File: config.mk
export PLATFORM = asap7
export DESIGN_NAME = color_hsv_fsm
export DESIGN_NICKNAME = d
export VERILOG_FILES = /design/src/rtl/color_hsv_pkg.sv /design/src/rtl/hsv_sub_fsm.sv /design/src/rtl/color_hsv_fsm.sv
export SDC_FILE = /design/constraint.sdc
export NUM_CORES = 1
export LEC_CHECK = 0
export BUFFER_PORTS_ARGS = -buffer_cell BUFx2_ASAP7_75t_R
export CAP_MARGIN = 20
export CELL_PAD_IN_SITES_DETAIL_PLACEMENT = 0
export CELL_PAD_IN_SITES_GLOBAL_PLACEMENT = 1
export CORE_MARGIN = 1.2
export CORE_UTILIZATION = 45
export CORNER = TC
export DETAILED_ROUTE_END_ITERATION = 10
export HOLD_SLACK_MARGIN = 12.0
export PLACE_DENSITY_LB_ADDON = 0.05
export SLEW_MARGIN = 10
export SYNTH_ARGS = -nofsm -noshare
export SYNTH_HDL_FRONTEND = slang
export SYNTH_SLANG_ARGS = --single-unit
File: constraint.sdc
# times in ps, capacitances in fF
create_clock -name clk -period 470 [get_ports clk]
set_clock_uncertainty 10 [all_clocks]
set_input_delay 23.5 -clock clk [delete_from_list [all_inputs] [get_ports clk]]
set_output_delay 23.5 -clock clk [all_outputs]
set_load 1 [all_outputs]
File: src/rtl/color_hsv_pkg.sv
// Shared types and command encodings for the colour/HSV state machine.
package color_hsv_pkg;

   typedef enum logic [1:0] {
      PS_BLUE = 2'd0,
      PS_RED  = 2'd1,
      PS_HSV  = 2'd2
   } parent_state_t;

   typedef enum logic [1:0] {
      HS_IDLE = 2'd0,
      HS_HUE  = 2'd1,
      HS_SAT  = 2'd2,
      HS_VAL  = 2'd3
   } hsv_state_t;

   localparam int CMD_EXIT   = 0;
   localparam int CMD_TOGGLE = 1;
   localparam int CMD_HSV    = 2;
   localparam int CMD_HOLD   = 3;

   // HSV phase order; VAL wraps to HUE because IDLE is only an entry phase.
   function automatic hsv_state_t hsv_advance(input hsv_state_t s);
      hsv_state_t n;
      case (s)
         HS_IDLE: n = HS_HUE;
         HS_HUE:  n = HS_SAT;
         HS_SAT:  n = HS_VAL;
         HS_VAL:  n = HS_HUE;
         default: n = HS_IDLE;
      endcase
      return n;
   endfunction

endpackage

File: src/rtl/hsv_sub_fsm.sv
// HSV child phase register plus saturating dwell counter and timeout detect.
module hsv_sub_fsm
   import color_hsv_pkg::*;
#(
   parameter int HSV_TIMEOUT = 8
) (
   input  logic       clk,
   input  logic       rst,
   input  logic       active,
   input  logic       hold,
   input  logic       exit,
   output hsv_state_t sub_state,
   output hsv_state_t sub_next,
   output logic       timeout_hit
);

   localparam int CNT_W = (HSV_TIMEOUT > 0) ? $clog2(HSV_TIMEOUT + 1) : 1;
   localparam logic [CNT_W-1:0] CNT_LAST = CNT_W'(HSV_TIMEOUT - 1);
   localparam logic [CNT_W-1:0] CNT_MAX  = {CNT_W{1'b1}};

   hsv_state_t       sub_r;
   hsv_state_t       sub_next_s;
   logic [CNT_W-1:0] cnt_r;
   logic [CNT_W-1:0] cnt_next_s;
   logic             timeout_hit_s;

   // Timeout fires only on an advancing cycle; an explicit exit takes priority.
   always_comb begin
      timeout_hit_s = 1'b0;
      if ((HSV_TIMEOUT != 0) && active && !hold && !exit) begin
         timeout_hit_s = (cnt_r == CNT_LAST);
      end else begin
         timeout_hit_s = 1'b0;
      end
   end

   // Next child phase and dwell count; outside HSV both sit at their idle values.
   always_comb begin
      sub_next_s = sub_r;
      cnt_next_s = cnt_r;
      if (!active) begin
         sub_next_s = HS_IDLE;
         cnt_next_s = '0;
      end else if (hold) begin
         sub_next_s = sub_r;
         cnt_next_s = cnt_r;
      end else if (exit || timeout_hit_s) begin
         sub_next_s = HS_IDLE;
         cnt_next_s = '0;
      end else begin
         sub_next_s = hsv_advance(sub_r);
         if (cnt_r != CNT_MAX) begin
            cnt_next_s = cnt_r + CNT_W'(1);
         end else begin
            cnt_next_s = cnt_r;
         end
      end
   end

   // Child phase and dwell counter registers.
   always_ff @(posedge clk or posedge rst) begin
      if (rst) begin
         sub_r <= HS_IDLE;
         cnt_r <= '0;
      end else begin
         sub_r <= sub_next_s;
         cnt_r <= cnt_next_s;
      end
   end

   assign sub_state   = sub_r;
   assign sub_next    = sub_next_s;
   assign timeout_hit = timeout_hit_s;

endmodule

File: src/rtl/color_hsv_fsm.sv
// Parent colour FSM (BLUE/RED/HSV) with registered output and status pulses.
module color_hsv_fsm
   import color_hsv_pkg::*;
#(
   parameter int IN_WIDTH    = 2,
   parameter int OUT_WIDTH   = 2,
   parameter int BLUE_VAL    = 1,
   parameter int RED_VAL     = 2,
   parameter int HSV_BASE    = 2,
   parameter int HSV_TIMEOUT = 8
) (
   input  logic                 clk,
   input  logic                 rst,
   input  logic [IN_WIDTH-1:0]  in,
   output logic [OUT_WIDTH-1:0] out,
   output logic [1:0]           state,
   output logic [1:0]           sub_state,
   output logic                 state_change,
   output logic                 timeout
);

   localparam logic [OUT_WIDTH-1:0] BLUE_O = OUT_WIDTH'(BLUE_VAL);
   localparam logic [OUT_WIDTH-1:0] RED_O  = OUT_WIDTH'(RED_VAL);
   localparam logic [OUT_WIDTH-1:0] HSV_O  = OUT_WIDTH'(HSV_BASE);

   parent_state_t        state_r;
   parent_state_t        state_next_s;
   logic [OUT_WIDTH-1:0] out_r;
   logic [OUT_WIDTH-1:0] out_next_s;
   logic                 state_change_r;
   logic                 timeout_r;
   logic                 cmd_exit_s;
   logic                 cmd_toggle_s;
   logic                 cmd_hsv_s;
   logic                 cmd_hold_s;
   logic                 hsv_active_s;
   logic                 timeout_hit_s;
   hsv_state_t           sub_cur_s;
   hsv_state_t           sub_next_s;
   logic [1:0]           sub_next_bits_s;

   // Full-width compares so that codes above 3 decode as NOP.
   assign cmd_exit_s   = (in == IN_WIDTH'(CMD_EXIT));
   assign cmd_toggle_s = (in == IN_WIDTH'(CMD_TOGGLE));
   assign cmd_hsv_s    = (in == IN_WIDTH'(CMD_HSV));
   assign cmd_hold_s   = (in == IN_WIDTH'(CMD_HOLD));
   assign hsv_active_s = (state_r == PS_HSV);

   hsv_sub_fsm #(
      .HSV_TIMEOUT (HSV_TIMEOUT)
   ) u_hsv_sub (
      .clk         (clk),
      .rst         (rst),
      .active      (hsv_active_s),
      .hold        (cmd_hold_s),
      .exit        (cmd_exit_s),
      .sub_state   (sub_cur_s),
      .sub_next    (sub_next_s),
      .timeout_hit (timeout_hit_s)
   );

   // Parent next-state decode; HOLD freezes every state.
   always_comb begin
      state_next_s = state_r;
      if (cmd_hold_s) begin
         state_next_s = state_r;
      end else begin
         case (state_r)
            PS_RED: begin
               if (cmd_toggle_s) begin
                  state_next_s = PS_BLUE;
               end else if (cmd_hsv_s) begin
                  state_next_s = PS_HSV;
               end else begin
                  state_next_s = PS_RED;
               end
            end
            PS_BLUE: begin
               if (cmd_toggle_s) begin
                  state_next_s = PS_RED;
               end else begin
                  state_next_s = PS_BLUE;
               end
            end
            PS_HSV: begin
               if (cmd_exit_s || timeout_hit_s) begin
                  state_next_s = PS_RED;
               end else begin
                  state_next_s = PS_HSV;
               end
            end
            default: state_next_s = PS_RED;
         endcase
      end
   end

   // Output value from the next state so the registered out tracks state exactly.
   always_comb begin
      sub_next_bits_s = sub_next_s;
      out_next_s      = RED_O;
      case (state_next_s)
         PS_BLUE: out_next_s = BLUE_O;
         PS_RED:  out_next_s = RED_O;
         PS_HSV:  out_next_s = HSV_O + OUT_WIDTH'(sub_next_bits_s);
         default: out_next_s = RED_O;
      endcase
   end

   // Parent state, output register and one-cycle status pulses.
   always_ff @(posedge clk or posedge rst) begin
      if (rst) begin
         state_r        <= PS_RED;
         out_r          <= RED_O;
         state_change_r <= 1'b0;
         timeout_r      <= 1'b0;
      end else begin
         state_r        <= state_next_s;
         out_r          <= out_next_s;
         state_change_r <= !cmd_hold_s && (state_next_s != state_r);
         timeout_r      <= timeout_hit_s;
      end
   end

   assign state        = state_r;
   assign sub_state    = sub_cur_s;
   assign out          = out_r;
   assign state_change = state_change_r;
   assign timeout      = timeout_r;

endmodule

Yosys cells after proc, flatten, opt, wreduce, memory -nomap -nowiden
Cells that the tools add are included.
- output and inout port bits: 8
- register bits after elaboration: 12
- input port bits: 4
- reduce and logical (&&, ||, !) cells: 12
- equality and inequality tests: 14
- $add $sub $neg: 2
- muxes and demuxes: 16
- operators with widths (cell ; number):
    4-bit two-way mux ; 4
    2-bit two-way mux ; 7
    2-bit equality test (second input constant) ; 6
    2-bit case mux with 3 select lines ; 2
    2-bit zero test ; 4
    2-bit by 1-bit equality test with 1-bit output (second input constant) ; 3
    4-bit by 1-bit adder with 4-bit output (second input constant) ; 1
    4-bit by 3-bit equality test with 1-bit output (second input constant) ; 1
    4-bit != test (second input constant) ; 1
    2-bit case mux with 2 select lines ; 1
    1-bit logical AND ; 3
    3-bit != test (second input constant) ; 1
    2-bit adder (first input constant) ; 1
    1-bit zero test ; 2
    1-bit two-way mux ; 2
    2-bit != test ; 1
    2-bit != test (second input constant) ; 1
    2-bit AND reduction ; 1
    2-bit OR reduction ; 1
    1-bit logical OR ; 1

Depth between registers and ports, before layout
Gate-level depths: netlist of run 1.
- depth after elaboration: 11
- depth in mapped cells: 5
- mapped depth without buffers: 4

By module
Synthesis of run 1 repeated with hierarchy kept, for this count alone.
- cells, all modules: 85
- area, all modules: 11.008 µm²
- modules (own cells, without submodules) (module ; area an instance (µm²) ; instances ; seq. area each (µm²) ; cells an instance):
    color_hsv_fsm ; 5.642 ; 1 ; 2.274 ; 41
    hsv_sub_fsm ; 5.365 ; 1 ; 2.274 ; 44

Worst setup path before layout of run 1
Ideal clock, no wire load.
- kind: register to register
- start point: reg state_r[1] (netlist: state[1])
- end point: reg u_hsv_sub.cnt_r[1]
- setup time: 20.5 ps
- path buffers: 1
- data arrival time: 195.5 ps
- stages on the path, launching flop included: 6
- path slack: 244.0 ps
- period minus slack after synthesis: 226.0 ps
- required time: 439.5 ps
- path through: DFFASRHQNx1 INVx3 AND4x1 BUFx3 OR4x1 AND3x1
- longest elaborated chain between the ends: 8
- elaborated cells on any way between the ends: 11
- classes of those cells: eq/ne (3); mux (4); reduce/logical (4)
- RTL lines (what ; line ; text):
    from (decl) ; color_hsv_fsm.sv:26 ; parent_state_t state_r;
    from (signal assigned) ; color_hsv_fsm.sv:117 ; state_r <= state_next_s;
    2-bit equality test * ; color_hsv_fsm.sv:47 ; assign hsv_active_s = (state_r == PS_HSV);
    1-bit logical AND (2 in a row) ; hsv_sub_fsm.sv:30 ; if ((HSV_TIMEOUT != 0) && active && !hold && !exit) begin
    1-bit two-way mux ; hsv_sub_fsm.sv:30 ;
    1-bit logical OR ; hsv_sub_fsm.sv:47 ; end else if (exit || timeout_hit_s) begin
    4-bit two-way mux ; hsv_sub_fsm.sv:47 ;
    4-bit two-way mux ; hsv_sub_fsm.sv:44 ; end else if (hold) begin
    4-bit two-way mux ; hsv_sub_fsm.sv:41 ; if (!active) begin
    to (signal assigned) ; hsv_sub_fsm.sv:67 ; cnt_r <= cnt_next_s;
    to (decl) ; hsv_sub_fsm.sv:23 ; logic [CNT_W-1:0] cnt_r;
Mark *: on every way between the ends. The rest lies on a longest branch, timed or not. The select of a mux whose other input is x is not followed.
A chain may end at the register's enable or synchronous reset.

Worst setup path after layout of run 1
- start point: reg state_r[1] (netlist: state[1])
- end point: reg u_hsv_sub.cnt_r[0]
The elaborated chain is that of the path after synthesis.

==> Flow_metrics.wiki, run 1 <==
{| class="wikitable"
! Metric !! Value
|-
| Number of placed I/O pins || 12
|-
| Routability Congestion || 0.478
|-
| Hold Path Stages || 3
|-
| Post-Place Worst Slack || 225 ps
|-
| Hold bufs inserted after CTS || 4
|-
| Layout filler cell count || 122
|-
| Mean cell area of the mapped netlist || 0.138 sq um
|-
| Least-Margin Pin Slew || 104 ps
|-
| Cell count after synthesis || 75
|-
| Top delay family on crit path || flip-flops
|-
| Fraction of final layout cells with drive strength greater than 1 || 0.343
|-
| Remaining routing DRC violations || 0
|-
| Via count of the first global-routing pass || 672
|-
| Area of the mapped netlist || 10.3 sq um
|-
| Critical Path AT || 263 ps
|-
| Number of clock sinks || 12
|-
| GRT overflow || 0
|-
| Layout-stage area growth over the synthesis result || 21.7%
|-
| Crit path capture type || flip-flop
|-
| Core box area || 21.6 sq um
|-
| Power after layout || 0.100 mW
|-
| Synthesis Warnings || 1
|-
| Worst Setup Start Kind || flip-flop
|-
| Leading cell types in the layout, fill and taps excluded || 18 x BUFx2_ASAP7_75t_R, 12 x DFFASRHQNx1_ASAP7_75t_R, 12 x TIEHIx1_ASAP7_75t_R, 11 x INVx1_ASAP7_75t_R, 6 x AND3x1_ASAP7_75t_R
|-
| Routed len/inst || 1.23 um
|-
| Number of setup buffers added after CTS || 0
|-
| Critical path's slowest cell || DFFASRHQNx1_ASAP7_75t_R
|-
| TritonCTS clock tree || built
|-
| Die area || 51.7 sq um
|-
| Hold slack final || 19.1 ps
|-
| Total Negative Setup Slacks || 0 ps
|-
| Count of routing violations after the opening detailed-route iteration || 24
|-
| Area contributors post-synth || DFFASRHQNx1_ASAP7_75t_R 44%, AND3x1_ASAP7_75t_R 5.1%, INVx1_ASAP7_75t_R 4.7%
|-
| Worst slew margin relative to its limit || 0.674
|-
| Hold violation total from the final report || 0
|-
| Final critical-path required period || 251 ps
|-
| Worst setup path category || flip-flop to flip-flop
|-
| Required time reported for the critical path endpoint || 482 ps
|-
| Period Utilization, post-route || 0.533
|-
| Power density of the placed cells || 7990 nW/um^2
|-
| Initial core utilization || 0.479
|-
| IO Port Bufs || 11
|-
| Unrepaired setup endpoints after global routing || false
|-
| Library cell used as clock root buffer || BUFx2_ASAP7_75t_R
|-
| Clock edge transition at the registers on the reported setup and hold paths || 21 ps
|-
| Crit path setup slack, layout || 219 ps
|-
| Cell area after placement || 12.1 sq um
|-
| Overall track demand over capacity in global routing || 0.0439
|-
| Num CTS Buffers || 3
|-
| CP cell instances || INVx3 > AND4x1 > AO21x1 > OA211x2
|-
| Maximum level of the CTS H-tree || 1
|-
| Share of the synthesized area in the top cell type || 0.441
|-
| Path class of the lowest-slack min-delay path || input port to flip-flop
|-
| X dimension of the die || 7.19 um
|-
| Utilization of the core after routing || 0.583
|-
| Run status || finished, final reports clean
|-
| Number of gates resized after cts || 0
|-
| Post-synthesis cell type with the largest combined area || DFFASRHQNx1_ASAP7_75t_R
|-
| Most common cell after layout, fill and taps aside || BUFx2_ASAP7_75t_R
|-
| Highest clock rate || 3.99 GHz
|-
| Number of register bits inferred by synthesis || 12
|-
| Leading register cell type out of synthesis || DFFASRHQNx1_ASAP7_75t_R
|-
| Maximum fanout along the worst path || 9
|-
| Source-to-sink clock delay at the later pin of the worst-skew pair || 40 ps
|-
| Maximum number of buffers from clock root to sink || 2
|-
| Final antenna-violating net count || 0
|-
| Number of max-slew violations in the final report || 0
|-
| Max_cap viols || 0
|-
| Cell Count Post-Placement || 126
|-
| Post-DP HPWL || 129 um
|-
| Vias per cell || 5.32
|-
| Number of distinct library cell variants in the gate-level netlist after synthesis || 28
|-
| Number of rows in the core area || 17
|-
| Crit-path max cell delay || 84 ps
|-
| Reg2reg path depth || 4
|-
| Maximum number of pins on one net before global-route repair || 13
|-
| Via count || 707
|-
| Combined buffer and inverter count along the critical path || 1
|-
| Nets@finish || 105
|-
| Final Setup Violations || 0
|-
| Aggregate routed wire length || 163 um
|-
| Die boundary height || 7.19 um
|-
| Diodes inserted || 0
|-
| Seq/Total Area, Yosys || 0.441
|-
| Global-route wire length before repair || 285 um
|-
| Peak supply drop || 2610 uV
|-
| Post-synthesis async set-or-reset flop share || 1.00
|-
| Filler-free cell count of the finished design || 133
|-
| WP depth || 4
|-
| Post-layout instance area || 12.6 sq um
|-
| First-pass iteration count of the detailed router || 2
|-
| LEAKAGE || 7.68 nW
|}
## flip-flops by register name (all words and copies together) (netlist names)
| signal | cells |
|---|---|
| state | 2 |
| out | 2 |
| state_change | 1 |
| u_hsv_sub.cnt_r | 4 |
| timeout | 1 |
| u_hsv_sub.sub_state | 2 |
## kinds of logic after synthesis
kind of cell	share of synthesized area
simple gates	0.222
compound gates	0.205
buf+inv	0.112
other cells	0.00424
xor+xnor	0.0169
flops	0.441
## layer usage
layer | track usage | wire length (um) | part of all wire | up-vias
M1 | - | - | - | 283
M2 | 0.0903 | 62 | 0.38 | 385
M3 | 0.0821 | 81 | 0.50 | 28
M4 | 0.0229 | 12 | 0.074 | 11
M5 | 0.0210 | 7 | 0.043 | 0
M6 | 0 | 0 | 0 | 0
M7 | 0 | 0 | 0 | -
## power by group
part / total (mW) / switching (mW) / internal (mW) / leakage (nW)
Clock: 0.0155 / 0.00888 / 0.00659 / 0.205
Combinational: 0.0432 / 0.0199 / 0.0233 / 5.59
Sequential: 0.0417 / 0.00839 / 0.0334 / 1.88
Total: 0.100 / 0.0372 / 0.0632 / 7.68
## synthesized netlist by cell type (2+ instances only)
cell type	instances
AND2x2_ASAP7_75t_R	5
BUFx6f_ASAP7_75t_R	2
AOI211x1_ASAP7_75t_R	2
OA211x2_ASAP7_75t_R	4
OR3x1_ASAP7_75t_R	2
OA21x2_ASAP7_75t_R	2
INVx1_ASAP7_75t_R	11
AND3x1_ASAP7_75t_R	6
NAND2x1_ASAP7_75t_R	4
NOR2x1_ASAP7_75t_R	4
BUFx3_ASAP7_75t_R	2
AO21x1_ASAP7_75t_R	4
DFFASRHQNx1_ASAP7_75t_R	12
## worst paths after layout
path / end / slack (ps) / startpoint
max: u_hsv_sub.cnt_r[0]$_DFFE_PP0P_ / 219 / state[1]$_DFF_PP0_
min: state[1]$_DFF_PP0_ / 19 / in[1]
max reg2reg: u_hsv_sub.cnt_r[0]$_DFFE_PP0P_ / 219 / state[1]$_DFF_PP0_
min reg2reg: u_hsv_sub.cnt_r[2]$_DFFE_PP0P_ / 59 / u_hsv_sub.cnt_r[2]$_DFFE_PP0P_
max in group asynchronous: state[0]$_DFF_PP1_ / 368 / rst
min in group asynchronous: out[0]$_DFF_PP0_ / 27 / rst
## area by class of cell
cell class	instances	area [sq um]	area share
Inverter	13	0.612	0.0487
Clock buffer	3	0.219	0.0174
Timing Repair Buffer	15	1.09	0.0870
Sequential cell	12	4.55	0.362
Multi-Input combinational cell	44	4.58	0.364
Tap cell	34	0.991	0.0789
Tie cell	12	0.525	0.0418
## worst min-delay path, stage by stage
cell                 delay (ps)
BUFx2_ASAP7_75t_R            25
NAND2x1_ASAP7_75t_R          13
OA22x2_ASAP7_75t_R           23
(Power assumes the default switching activity.)
==> run 2: changes to the inputs <==
--- a/config.mk
+++ b/config.mk
@@ -5,12 +5,13 @@
 export SDC_FILE = /design/constraint.sdc
 export NUM_CORES = 1
 export LEC_CHECK = 0
+export ABC_AREA = 1
 export BUFFER_PORTS_ARGS = -buffer_cell BUFx2_ASAP7_75t_R
 export CAP_MARGIN = 20
 export CELL_PAD_IN_SITES_DETAIL_PLACEMENT = 0
 export CELL_PAD_IN_SITES_GLOBAL_PLACEMENT = 1
 export CORE_MARGIN = 1.2
-export CORE_UTILIZATION = 45
+export CORE_UTILIZATION = 40
 export CORNER = TC
 export DETAILED_ROUTE_END_ITERATION = 10
 export HOLD_SLACK_MARGIN = 12.0
==> constraint.sdc (replaced) <==
# times in ps, capacitances in fF
create_clock -name clk -period 230 [get_ports clk]
set_clock_uncertainty 10 [all_clocks]
set_input_delay 11.5 -clock clk [delete_from_list [all_inputs] [get_ports clk]]
set_output_delay 11.5 -clock clk [all_outputs]
set_load 1 [all_outputs]
==> run 2 against run 1 <==
The flow now finishes with violations (setup timing). First-iteration DRC count is 63% lower. Area after synthesis up 20%. Cell count rose by 40%. Clock power grew to 3.2 times the previous value. Largest power group unchanged. Wire length increased by 36%. Total power rose to 3.2 times the previous value. Largest cell class unchanged. Worst hold slack got worse by 0.80 ps.
==> Flow_metrics.wiki, run 2 <==
{| class="wikitable"
! Metric !! Value
|-
| Run status || finished, violations left
|-
| Failing checks || setup timing
|-
| Amount of wire on M3 after detailed routing || 116 um (+43%)
|-
| Library cell used as clock root buffer || BUFx2_ASAP7_75t_R
|-
| Share of the synthesized area in the top cell type || 0.367 (-0.0732)
|-
| Via count || 878 (+24%)
|-
| Share of total power in the clock network || 0.152 (-0.002)
|-
| Share of the synthesized area in compound gates (AO/OA/AOI/OAI) || 0.193 (-0.0116)
|-
| Aggregate routed wire length || 222 um (+36%)
|-
| Synthesis Warnings || 1 (unchanged)
|-
| Worst setup path category || flip-flop to flip-flop
|-
| Mean cell area of the mapped netlist || 0.130 sq um (-5.3%)
|-
| Maximum level of the CTS H-tree || 1 (unchanged)
|-
| Routability Congestion || 0.464 (-3.0%)
|-
| Period Utilization, post-route || 1.02 (+0.490)
|-
| Hold violation total from the final report || 0 (unchanged)
|-
| Highest clock rate || 4.25 GHz (+6.5%)
|-
| Largest register FFs || 4 (unchanged)
|-
| Vias per cell || 4.72 (-11%)
|-
| Via count of the first global-routing pass || 878 (+31%)
|-
| Worst slew margin relative to its limit || 0.852 (+0.178)
|-
| Combined buffer and inverter count along the critical path || 1 (unchanged)
|-
| Portion of total power attributed to combinational logic || 0.577 (+0.147)
|-
| Cell count after synthesis || 95 (+27%)
|-
| CP cell instances || INVx5 > NAND2x2 > AOI21x1 > AOI21x1 > NAND2x2 > NOR2x2 > OAI21x1
|-
| Routed len/inst || 1.19 um (-2.6%)
|-
| Critical Path AT || 249 ps (-13 ps)
|-
| Num CTS Buffers || 3 (unchanged)
|-
| Number of distinct library cell variants in the gate-level netlist after synthesis || 22 (-21%)
|-
| Required time reported for the critical path endpoint || 244 ps (-238 ps)
|-
| Post-layout instance area || 17.7 sq um (+41%)
|-
| Path class of the lowest-slack min-delay path || input port to flip-flop
|-
| Number of max-slew violations in the final report || 0 (unchanged)
|-
| Unrepaired setup endpoints after global routing || true
|-
| Number of clock sinks || 12 (unchanged)
|-
| Critical path's slowest cell || DFFASRHQNx1_ASAP7_75t_R
|-
| Xor and xnor fraction of the mapped netlist area || 0.0518 (+0.0349)
|-
| Number of register bits inferred by synthesis || 12 (unchanged)
|-
| Post-synthesis cell type with the largest combined area || DFFASRHQNx1_ASAP7_75t_R
|-
| Maximum number of buffers from clock root to sink || 2 (unchanged)
|-
| Most common cell after layout, fill and taps aside || BUFx2_ASAP7_75t_R
|-
| Max_cap viols || 0 (unchanged)
|-
| Final Setup Violations || 4 (+4)
|-
| Overall track demand over capacity in global routing || 0.0492 (+0.00530)
|-
| Fraction of the mapped netlist area in simple logic gates || 0.271 (+0.0492)
|-
| Peak supply drop || 8230 uV (+220%)
|-
| Main combinational cell family by area after synthesis || simple AND/OR/NAND/NOR gates
|-
| Global-route wire length before repair || 383 um (+34%)
|-
| Seq/Total Area, Yosys || 0.367 (-0.0732)
|-
| Cell with the most instances after synthesis || INVx1_ASAP7_75t_R
|-
| Number of rows in the core area || 20 (+3)
|-
| Adder-cell share of the synthesized area || 0 (unchanged)
|-
| Part of the power in registers || 0.271 (-0.145)
|-
| Remaining routing DRC violations || 0 (unchanged)
|-
| Crit path capture type || flip-flop
|-
| Core box area || 29.7 sq um (+38%)
|-
| Sw Ratio || 0.412 (+0.0414)
|-
| Power density of the placed cells || 18400 nW/um^2 (+130%)
|-
| Nets@finish || 151 (+44%)
|-
| Final antenna-violating net count || 0 (unchanged)
|-
| Die area || 63.4 sq um (+23%)
|-
| Maximum number of pins on one net before global-route repair || 8 (-5)
|-
| Top delay family on crit path || flip-flops
|-
| LEAKAGE || 13.6 nW (+77%)
|-
| Leading cell types in the layout, fill and taps excluded || 20 x BUFx2_ASAP7_75t_R, 19 x INVx1_ASAP7_75t_R, 18 x BUFx3_ASAP7_75t_R, 12 x DFFASRHQNx1_ASAP7_75t_R, 12 x TIEHIx1_ASAP7_75t_R
|-
| Power spent charging and discharging nets || 0.134 mW (+260%)
|-
| Biggest register || u_hsv_sub.cnt_r
|-
| IO Port Bufs || 11 (unchanged)
|-
| X dimension of the die || 7.96 um (+11%)
|-
| Die boundary height || 7.96 um (+11%)
|-
| Post-DP HPWL || 197 um (+52%)
|-
| Leading register cell type out of synthesis || DFFASRHQNx1_ASAP7_75t_R
|-
| Diodes inserted || 0 (unchanged)
|-
| Worst Setup Start Kind || flip-flop
|-
| Cell internal pwr || 0.191 mW (+200%)
|-
| Layout-stage area growth over the synthesis result || 43.1%
|-
| Area of the mapped netlist || 12.4 sq um (+20%)
|-
| Crit path setup slack, layout || -5.21 ps (-225 ps)
|-
| Crit-path max cell delay || 77 ps (-7 ps)
|-
| First-pass iteration count of the detailed router || 2 (unchanged)
|-
| Power after layout || 0.325 mW (+220%)
|-
| Post-synthesis async set-or-reset flop share || 1.00 (unchanged)
|-
| Commonest cells in the netlist || 21 x INVx1_ASAP7_75t_R, 12 x DFFASRHQNx1_ASAP7_75t_R, 11 x NAND2x1_ASAP7_75t_R
|-
| Fraction of final layout cells with drive strength greater than 1 || 0.452 (+0.109)
|-
| Total M4 wirelength after detailed routing || 18 um (+50%)
|-
| Number of placed I/O pins || 12 (unchanged)
|-
| Least-Margin Pin Slew || 47.5 ps (-56.9 ps)
|-
| Routed M2 length || 84 um (+35%)
|-
| Maximum fanout along the worst path || 4 (-5)
|-
| Post-Place Worst Slack || -12.1 ps (-237 ps)
|-
| GRT overflow || 0 (unchanged)
|-
| Initial core utilization || 0.416 (-0.0625)
|-
| TritonCTS clock tree || built
|-
| Final critical-path required period || 235 ps (-15.3 ps)
|-
| Count of routing violations after the opening detailed-route iteration || 9 (-63%)
|-
| Clock edge transition at the registers on the reported setup and hold paths || 24 ps (+3 ps)
|-
| Cell area after placement || 16.5 sq um (+37%)
|-
| Area contributors post-synth || DFFASRHQNx1_ASAP7_75t_R 37%, NAND2x1_ASAP7_75t_R 7.8%, INVx1_ASAP7_75t_R 7.4%
|-
| Source-to-sink clock delay at the later pin of the worst-skew pair || 41 ps (about the same)
|}
## run 2: cell count changes after synthesis, sizes merged, moves of 5 or more
cell and change:
AND3 -5, AOI21 +6, INV +13, NAND2 +11
NOR2 +5, OAI21 +5
## run 2: worst paths after layout
| path | from | endpoint | slack, ps | cells past startpoint |
|---|---|---|---|---|
| setup / recovery | state[1]$_DFF_PP0_ | u_hsv_sub.cnt_r[1]$_DFFE_PP0P_ | -5 | 7 |
| hold / removal | in[1] | u_hsv_sub.cnt_r[3]$_DFFE_PP0P_ | 18 | 4 |
| setup reg to reg | state[1]$_DFF_PP0_ | u_hsv_sub.cnt_r[1]$_DFFE_PP0P_ | -5 | 7 |
| hold reg to reg | u_hsv_sub.sub_state[1]$_DFF_PP0_ | u_hsv_sub.sub_state[1]$_DFF_PP0_ | 58 | 1 |
| max in group asynchronous | rst | out[1]$_DFF_PP1_ | 148 | 6 |
| min in group asynchronous | rst | u_hsv_sub.sub_state[1]$_DFF_PP0_ | 29 | 6 |
## run 2: final cells by class
type / instances / area [sq um]
clock buffers: 4 / 0.394
fillers: 188 / 12.0
inverters: 26 / 1.28
multi-input cells: 55 / 6.69
flip-flops and latches: 12 / 4.55
well taps: 40 / 1.17
tie cells: 12 / 0.525
repair buffers: 37 / 3.11
## run 2: cell families (layout without fill, tap and decap cells)
group,count (synthesis),count (layout)
buf+inv,27,67
simple gates,31,31
other cells,1,12
xor+xnor,4,4
compound gates,20,20
flops,12,12
## run 2: timing repair
action / CTS / global route
pin swaps: 9 / 2
setup buffers: 1 / 0
hold buffers: 6 / 0
setup endpoints to repair: 5 / 7
hold endpoints to repair: 13 / 0
resized for setup: 4 / 2
## run 2: power groups by stage
stage                     combinational, mW  sequential (mW)  clock, mW
after floorplan                       0.114           0.0927          0
after global placement                0.184           0.0896          0
after detailed placement              0.185           0.0899          0
after CTS                             0.189           0.0881     0.0503
after global routing                  0.198           0.0890     0.0518
final                                 0.188           0.0881     0.0493
## run 2: routing by layer
layer | vias up | GRT usage | share of wire
M1 | 373 | - | -
M2 | 470 | 0.0995 | 0.38
M3 | 31 | 0.106 | 0.52
M4 | 4 | 0.0169 | 0.081
M5 | 0 | 0.0160 | 0.0090
M6 | 0 | 0 | 0
M7 | - | 0 | 0
## run 2: through the flow
stage / instances / util / hold WS [ps] / setup TNS [ps]
global placement: 176 / 0.556 / 15.4 / -6.48
global route: 186 / 0.596 / 21.6 / -53.1
CTS: 186 / 0.592 / 17.8 / -12.8
floorplan: 106 / - / 6.30 / -101
detailed placement: 176 / 0.556 / 15.8 / -38.5
finish: 186 / 0.596 / 18.3 / -13.7
## run 2: worst min-delay path: stages
cell and delay, ps:
BUFx2_ASAP7_75t_R 23, NOR2x1_ASAP7_75t_R 19, INVx1_ASAP7_75t_R 14, AND3x1_ASAP7_75t_R 18
==> run 3: changes to the inputs <==
--- a/config.mk
+++ b/config.mk
@@ -15,7 +15,7 @@
 export CORNER = TC
 export DETAILED_ROUTE_END_ITERATION = 10
 export HOLD_SLACK_MARGIN = 12.0
-export PLACE_DENSITY_LB_ADDON = 0.05
+export PLACE_DENSITY_LB_ADDON = 0.1
 export SLEW_MARGIN = 10
 export SYNTH_ARGS = -nofsm -noshare
 export SYNTH_HDL_FRONTEND = slang
==> run 3 against run 2 <==
The run still ends with setup timing unresolved. Count of clock-buffer cells in the layout did not move. Largest cell class unchanged. Final area is 0.16% higher. Total power down 0.29%. Global-route usage about the same. Sequential share of layout area is essentially flat. Critical endpoint is now out[1]$_DFF_PP1_. Critical path depth increased by 1. Fmax up 1.6%. Core utilization up 0.098 points. Via count is 3.8% higher. Clock power barely moved. Setup slack gained 3.7 ps.
==> Flow_metrics.wiki, run 3 (synthesis gave the netlist of run 2 again) <==
{| class="wikitable"
! Metric !! Value
|-
| Run status || finished, violations left
|-
| Failing checks || setup timing
|-
| Maximum fanout along the worst path || 4 (unchanged)
|-
| Share of total power in the clock network || 0.153 (about the same)
|-
| Period Utilization, post-route || 1.01 (-0.0163)
|-
| Path class of the lowest-slack min-delay path || input port to flip-flop
|-
| X dimension of the die || 7.96 um (unchanged)
|-
| Maximum level of the CTS H-tree || 1 (unchanged)
|-
| Clock edge transition at the registers on the reported setup and hold paths || 24 ps (about the same)
|-
| Sw Ratio || 0.411 (-0.00140)
|-
| Most common cell after layout, fill and taps aside || BUFx2_ASAP7_75t_R
|-
| Hold violation total from the final report || 0 (unchanged)
|-
| Remaining routing DRC violations || 0 (unchanged)
|-
| Biggest register || u_hsv_sub.cnt_r
|-
| Die area || 63.4 sq um (unchanged)
|-
| Via count || 911 (+3.8%)
|-
| Capturing point of the worst reg2reg path || out[1]$_DFF_PP1_
|-
| Unrepaired setup endpoints after global routing || true
|-
| Final critical-path required period || 231 ps (-3.75 ps)
|-
| Worst Setup Start Kind || flip-flop
|-
| Number of rows in the core area || 20 (unchanged)
|-
| Die boundary height || 7.96 um (unchanged)
|-
| Highest clock rate || 4.32 GHz (+1.6%)
|-
| Portion of total power attributed to combinational logic || 0.577 (about the same)
|-
| Leading cell types in the layout, fill and taps excluded || 20 x BUFx2_ASAP7_75t_R, 19 x INVx1_ASAP7_75t_R, 19 x BUFx3_ASAP7_75t_R, 12 x DFFASRHQNx1_ASAP7_75t_R, 12 x TIEHIx1_ASAP7_75t_R
|-
| Critical Path AT || 248 ps (about the same)
|-
| Via count of the first global-routing pass || 887 (+1.0%)
|-
| Fraction of final layout cells with drive strength greater than 1 || 0.449 (-0.00308)
|-
| Crit path capture type || flip-flop
|-
| Aggregate routed wire length || 219 um (-1.4%)
|-
| Core box area || 29.7 sq um (unchanged)
|-
| Number of max-slew violations in the final report || 0 (unchanged)
|-
| Maximum number of pins on one net before global-route repair || 8 (unchanged)
|-
| Least-Margin Pin Slew || 49.0 ps (+1.50 ps)
|-
| Worst slew margin relative to its limit || 0.847 (-0.00467)
|-
| Diodes inserted || 0 (unchanged)
|-
| Max_cap viols || 0 (unchanged)
|-
| Layout-stage area growth over the synthesis result || 43.4%
|-
| Overall track demand over capacity in global routing || 0.0491 (-0.0000892)
|-
| Routed len/inst || 1.17 um (-1.9%)
|-
| Number of placed I/O pins || 12 (unchanged)
|-
| Reg2reg path depth || 8 (+1)
|-
| Largest register FFs || 4 (unchanged)
|-
| Required time reported for the critical path endpoint || 247 ps (+3 ps)
|-
| Crit path setup slack, layout || -1.46 ps (+3.75 ps)
|-
| Power after layout || 0.324 mW (-0.29%)
|-
| Part of the power in registers || 0.271 (about the same)
|-
| Power spent charging and discharging nets || 0.133 mW (-0.63%)
|-
| R2r setup slk || -1 ps (+4 ps)
|-
| First-pass iteration count of the detailed router || 2 (unchanged)
|-
| Initial core utilization || 0.416 (unchanged)
|-
| Peak supply drop || 7030 uV (-15%)
|-
| Launching element of the worst setup path || state[1]$_DFF_PP0_
|-
| LEAKAGE || 13.6 nW (+0.29%)
|-
| Maximum number of buffers from clock root to sink || 2 (unchanged)
|-
| Setup crit end || out[1]$_DFF_PP1_
|-
| GRT overflow || 0 (unchanged)
|-
| Vias per cell || 4.87 (+3.2%)
|-
| Final antenna-violating net count || 0 (unchanged)
|-
| Final Setup Violations || 3 (-1)
|-
| TritonCTS clock tree || built
|-
| Library cell used as clock root buffer || BUFx2_ASAP7_75t_R
|-
| Number of clock sinks || 12 (unchanged)
|-
| Num CTS Buffers || 3 (unchanged)
|-
| Count of routing violations after the opening detailed-route iteration || 13 (+4)
|-
| Post-DP HPWL || 191 um (-2.8%)
|-
| Total Negative Setup Slacks || -2.01 ps (+11.7 ps)
|-
| Power density of the placed cells || 18300 nW/um^2 (-0.45%)
|-
| Global-route wire length before repair || 380 um (-0.78%)
|-
| Nets@finish || 152 (+0.66%)
|-
| Routability Congestion || 0.517 (+11%)
|-
| Post-Place Worst Slack || -7.48 ps (+4.63 ps)
|-
| Cell internal pwr || 0.191 mW (about the same)
|-
| Source-to-sink clock delay at the later pin of the worst-skew pair || 42 ps (about the same)
|-
| FF-to-FF Start || state[1]$_DFF_PP0_
|-
| Worst setup path category || flip-flop to flip-flop
|-
| IO Port Bufs || 11 (unchanged)
|}
run 3: worst min path at each step:
stage | start | endpoint | slack (ps) | cells after the start
global route | in[1] | u_hsv_sub.cnt_r[3]$_DFFE_PP0P_ | 18 | 4
finish | in[1] | u_hsv_sub.cnt_r[3]$_DFFE_PP0P_ | 18 | 4
floorplan | rst | out[0]$_DFF_PP0_ | 6 | 1
global placement | rst | state_change$_DFF_PP0_ | 15 | 2
CTS | in[1] | u_hsv_sub.cnt_r[3]$_DFFE_PP0P_ | 17 | 4
detailed placement | rst | state[1]$_DFF_PP0_ | 17 | 2
run 3: power by group through the flow:
stage / Clock, mW / Sequential [mW] / Combinational, mW
after global placement: 0 / 0.0895 / 0.184
after CTS: 0.0508 / 0.0877 / 0.189
after floorplan: 0 / 0.0927 / 0.114
final: 0.0495 / 0.0877 / 0.187
after global routing: 0.0527 / 0.0886 / 0.197
after detailed placement: 0 / 0.0894 / 0.185
run 3: stage by stage:
stage	hold WS [ps]	instances	instance area [sq um]	utilization
after floorplan	6.30	106	12.9	-
after detailed placement	16.6	176	16.5	0.556
after global placement	15.4	176	16.5	0.556
after global routing	17.8	187	17.7	0.597
after CTS	16.5	187	17.7	0.595
final	18.2	187	17.7	0.597
run 3: final cells by class:
cell class | count | area, sq um
well taps | 40 | 1.17
flip-flops and latches | 12 | 4.55
repair buffers | 38 | 3.19
clock buffers | 4 | 0.394
fillers | 181 | 12.0
tie cells | 12 | 0.525
multi-input cells | 55 | 6.63
inverters | 26 | 1.28
run 3: what timing repair did:
item	CTS	global route
resized for setup	4	1
setup endpoints to repair	5	7
hold endpoints to repair	13	0
hold buffers	6	0
setup buffers	1	0
pin swaps	7	4
run 3: routing by layer:
layer / routed length (um) / up-vias / GRT usage / share of wire
M6: 0 / 0 / 0 / 0
M2: 87 / 501 / 0.106 / 0.40
M1: - / 376 / - / -
M3: 108 / 27 / 0.0979 / 0.49
M7: 0 / - / 0 / 0
M5: 6 / 0 / 0.0174 / 0.027
M4: 17 / 7 / 0.0183 / 0.078
run 3: critical path: stages, from the launching register on:
cell                     delay (ps)
DFFASRHQNx1_ASAP7_75t_R          78
INVx5_ASAP7_75t_R                14
NAND2x2_ASAP7_75t_R              14
AOI21x1_ASAP7_75t_R              21
AOI21x1_ASAP7_75t_R              18
BUFx3_ASAP7_75t_R                23
NAND2x1_ASAP7_75t_R              12
AOI21x1_ASAP7_75t_R              12
AOI21x1_ASAP7_75t_R              12
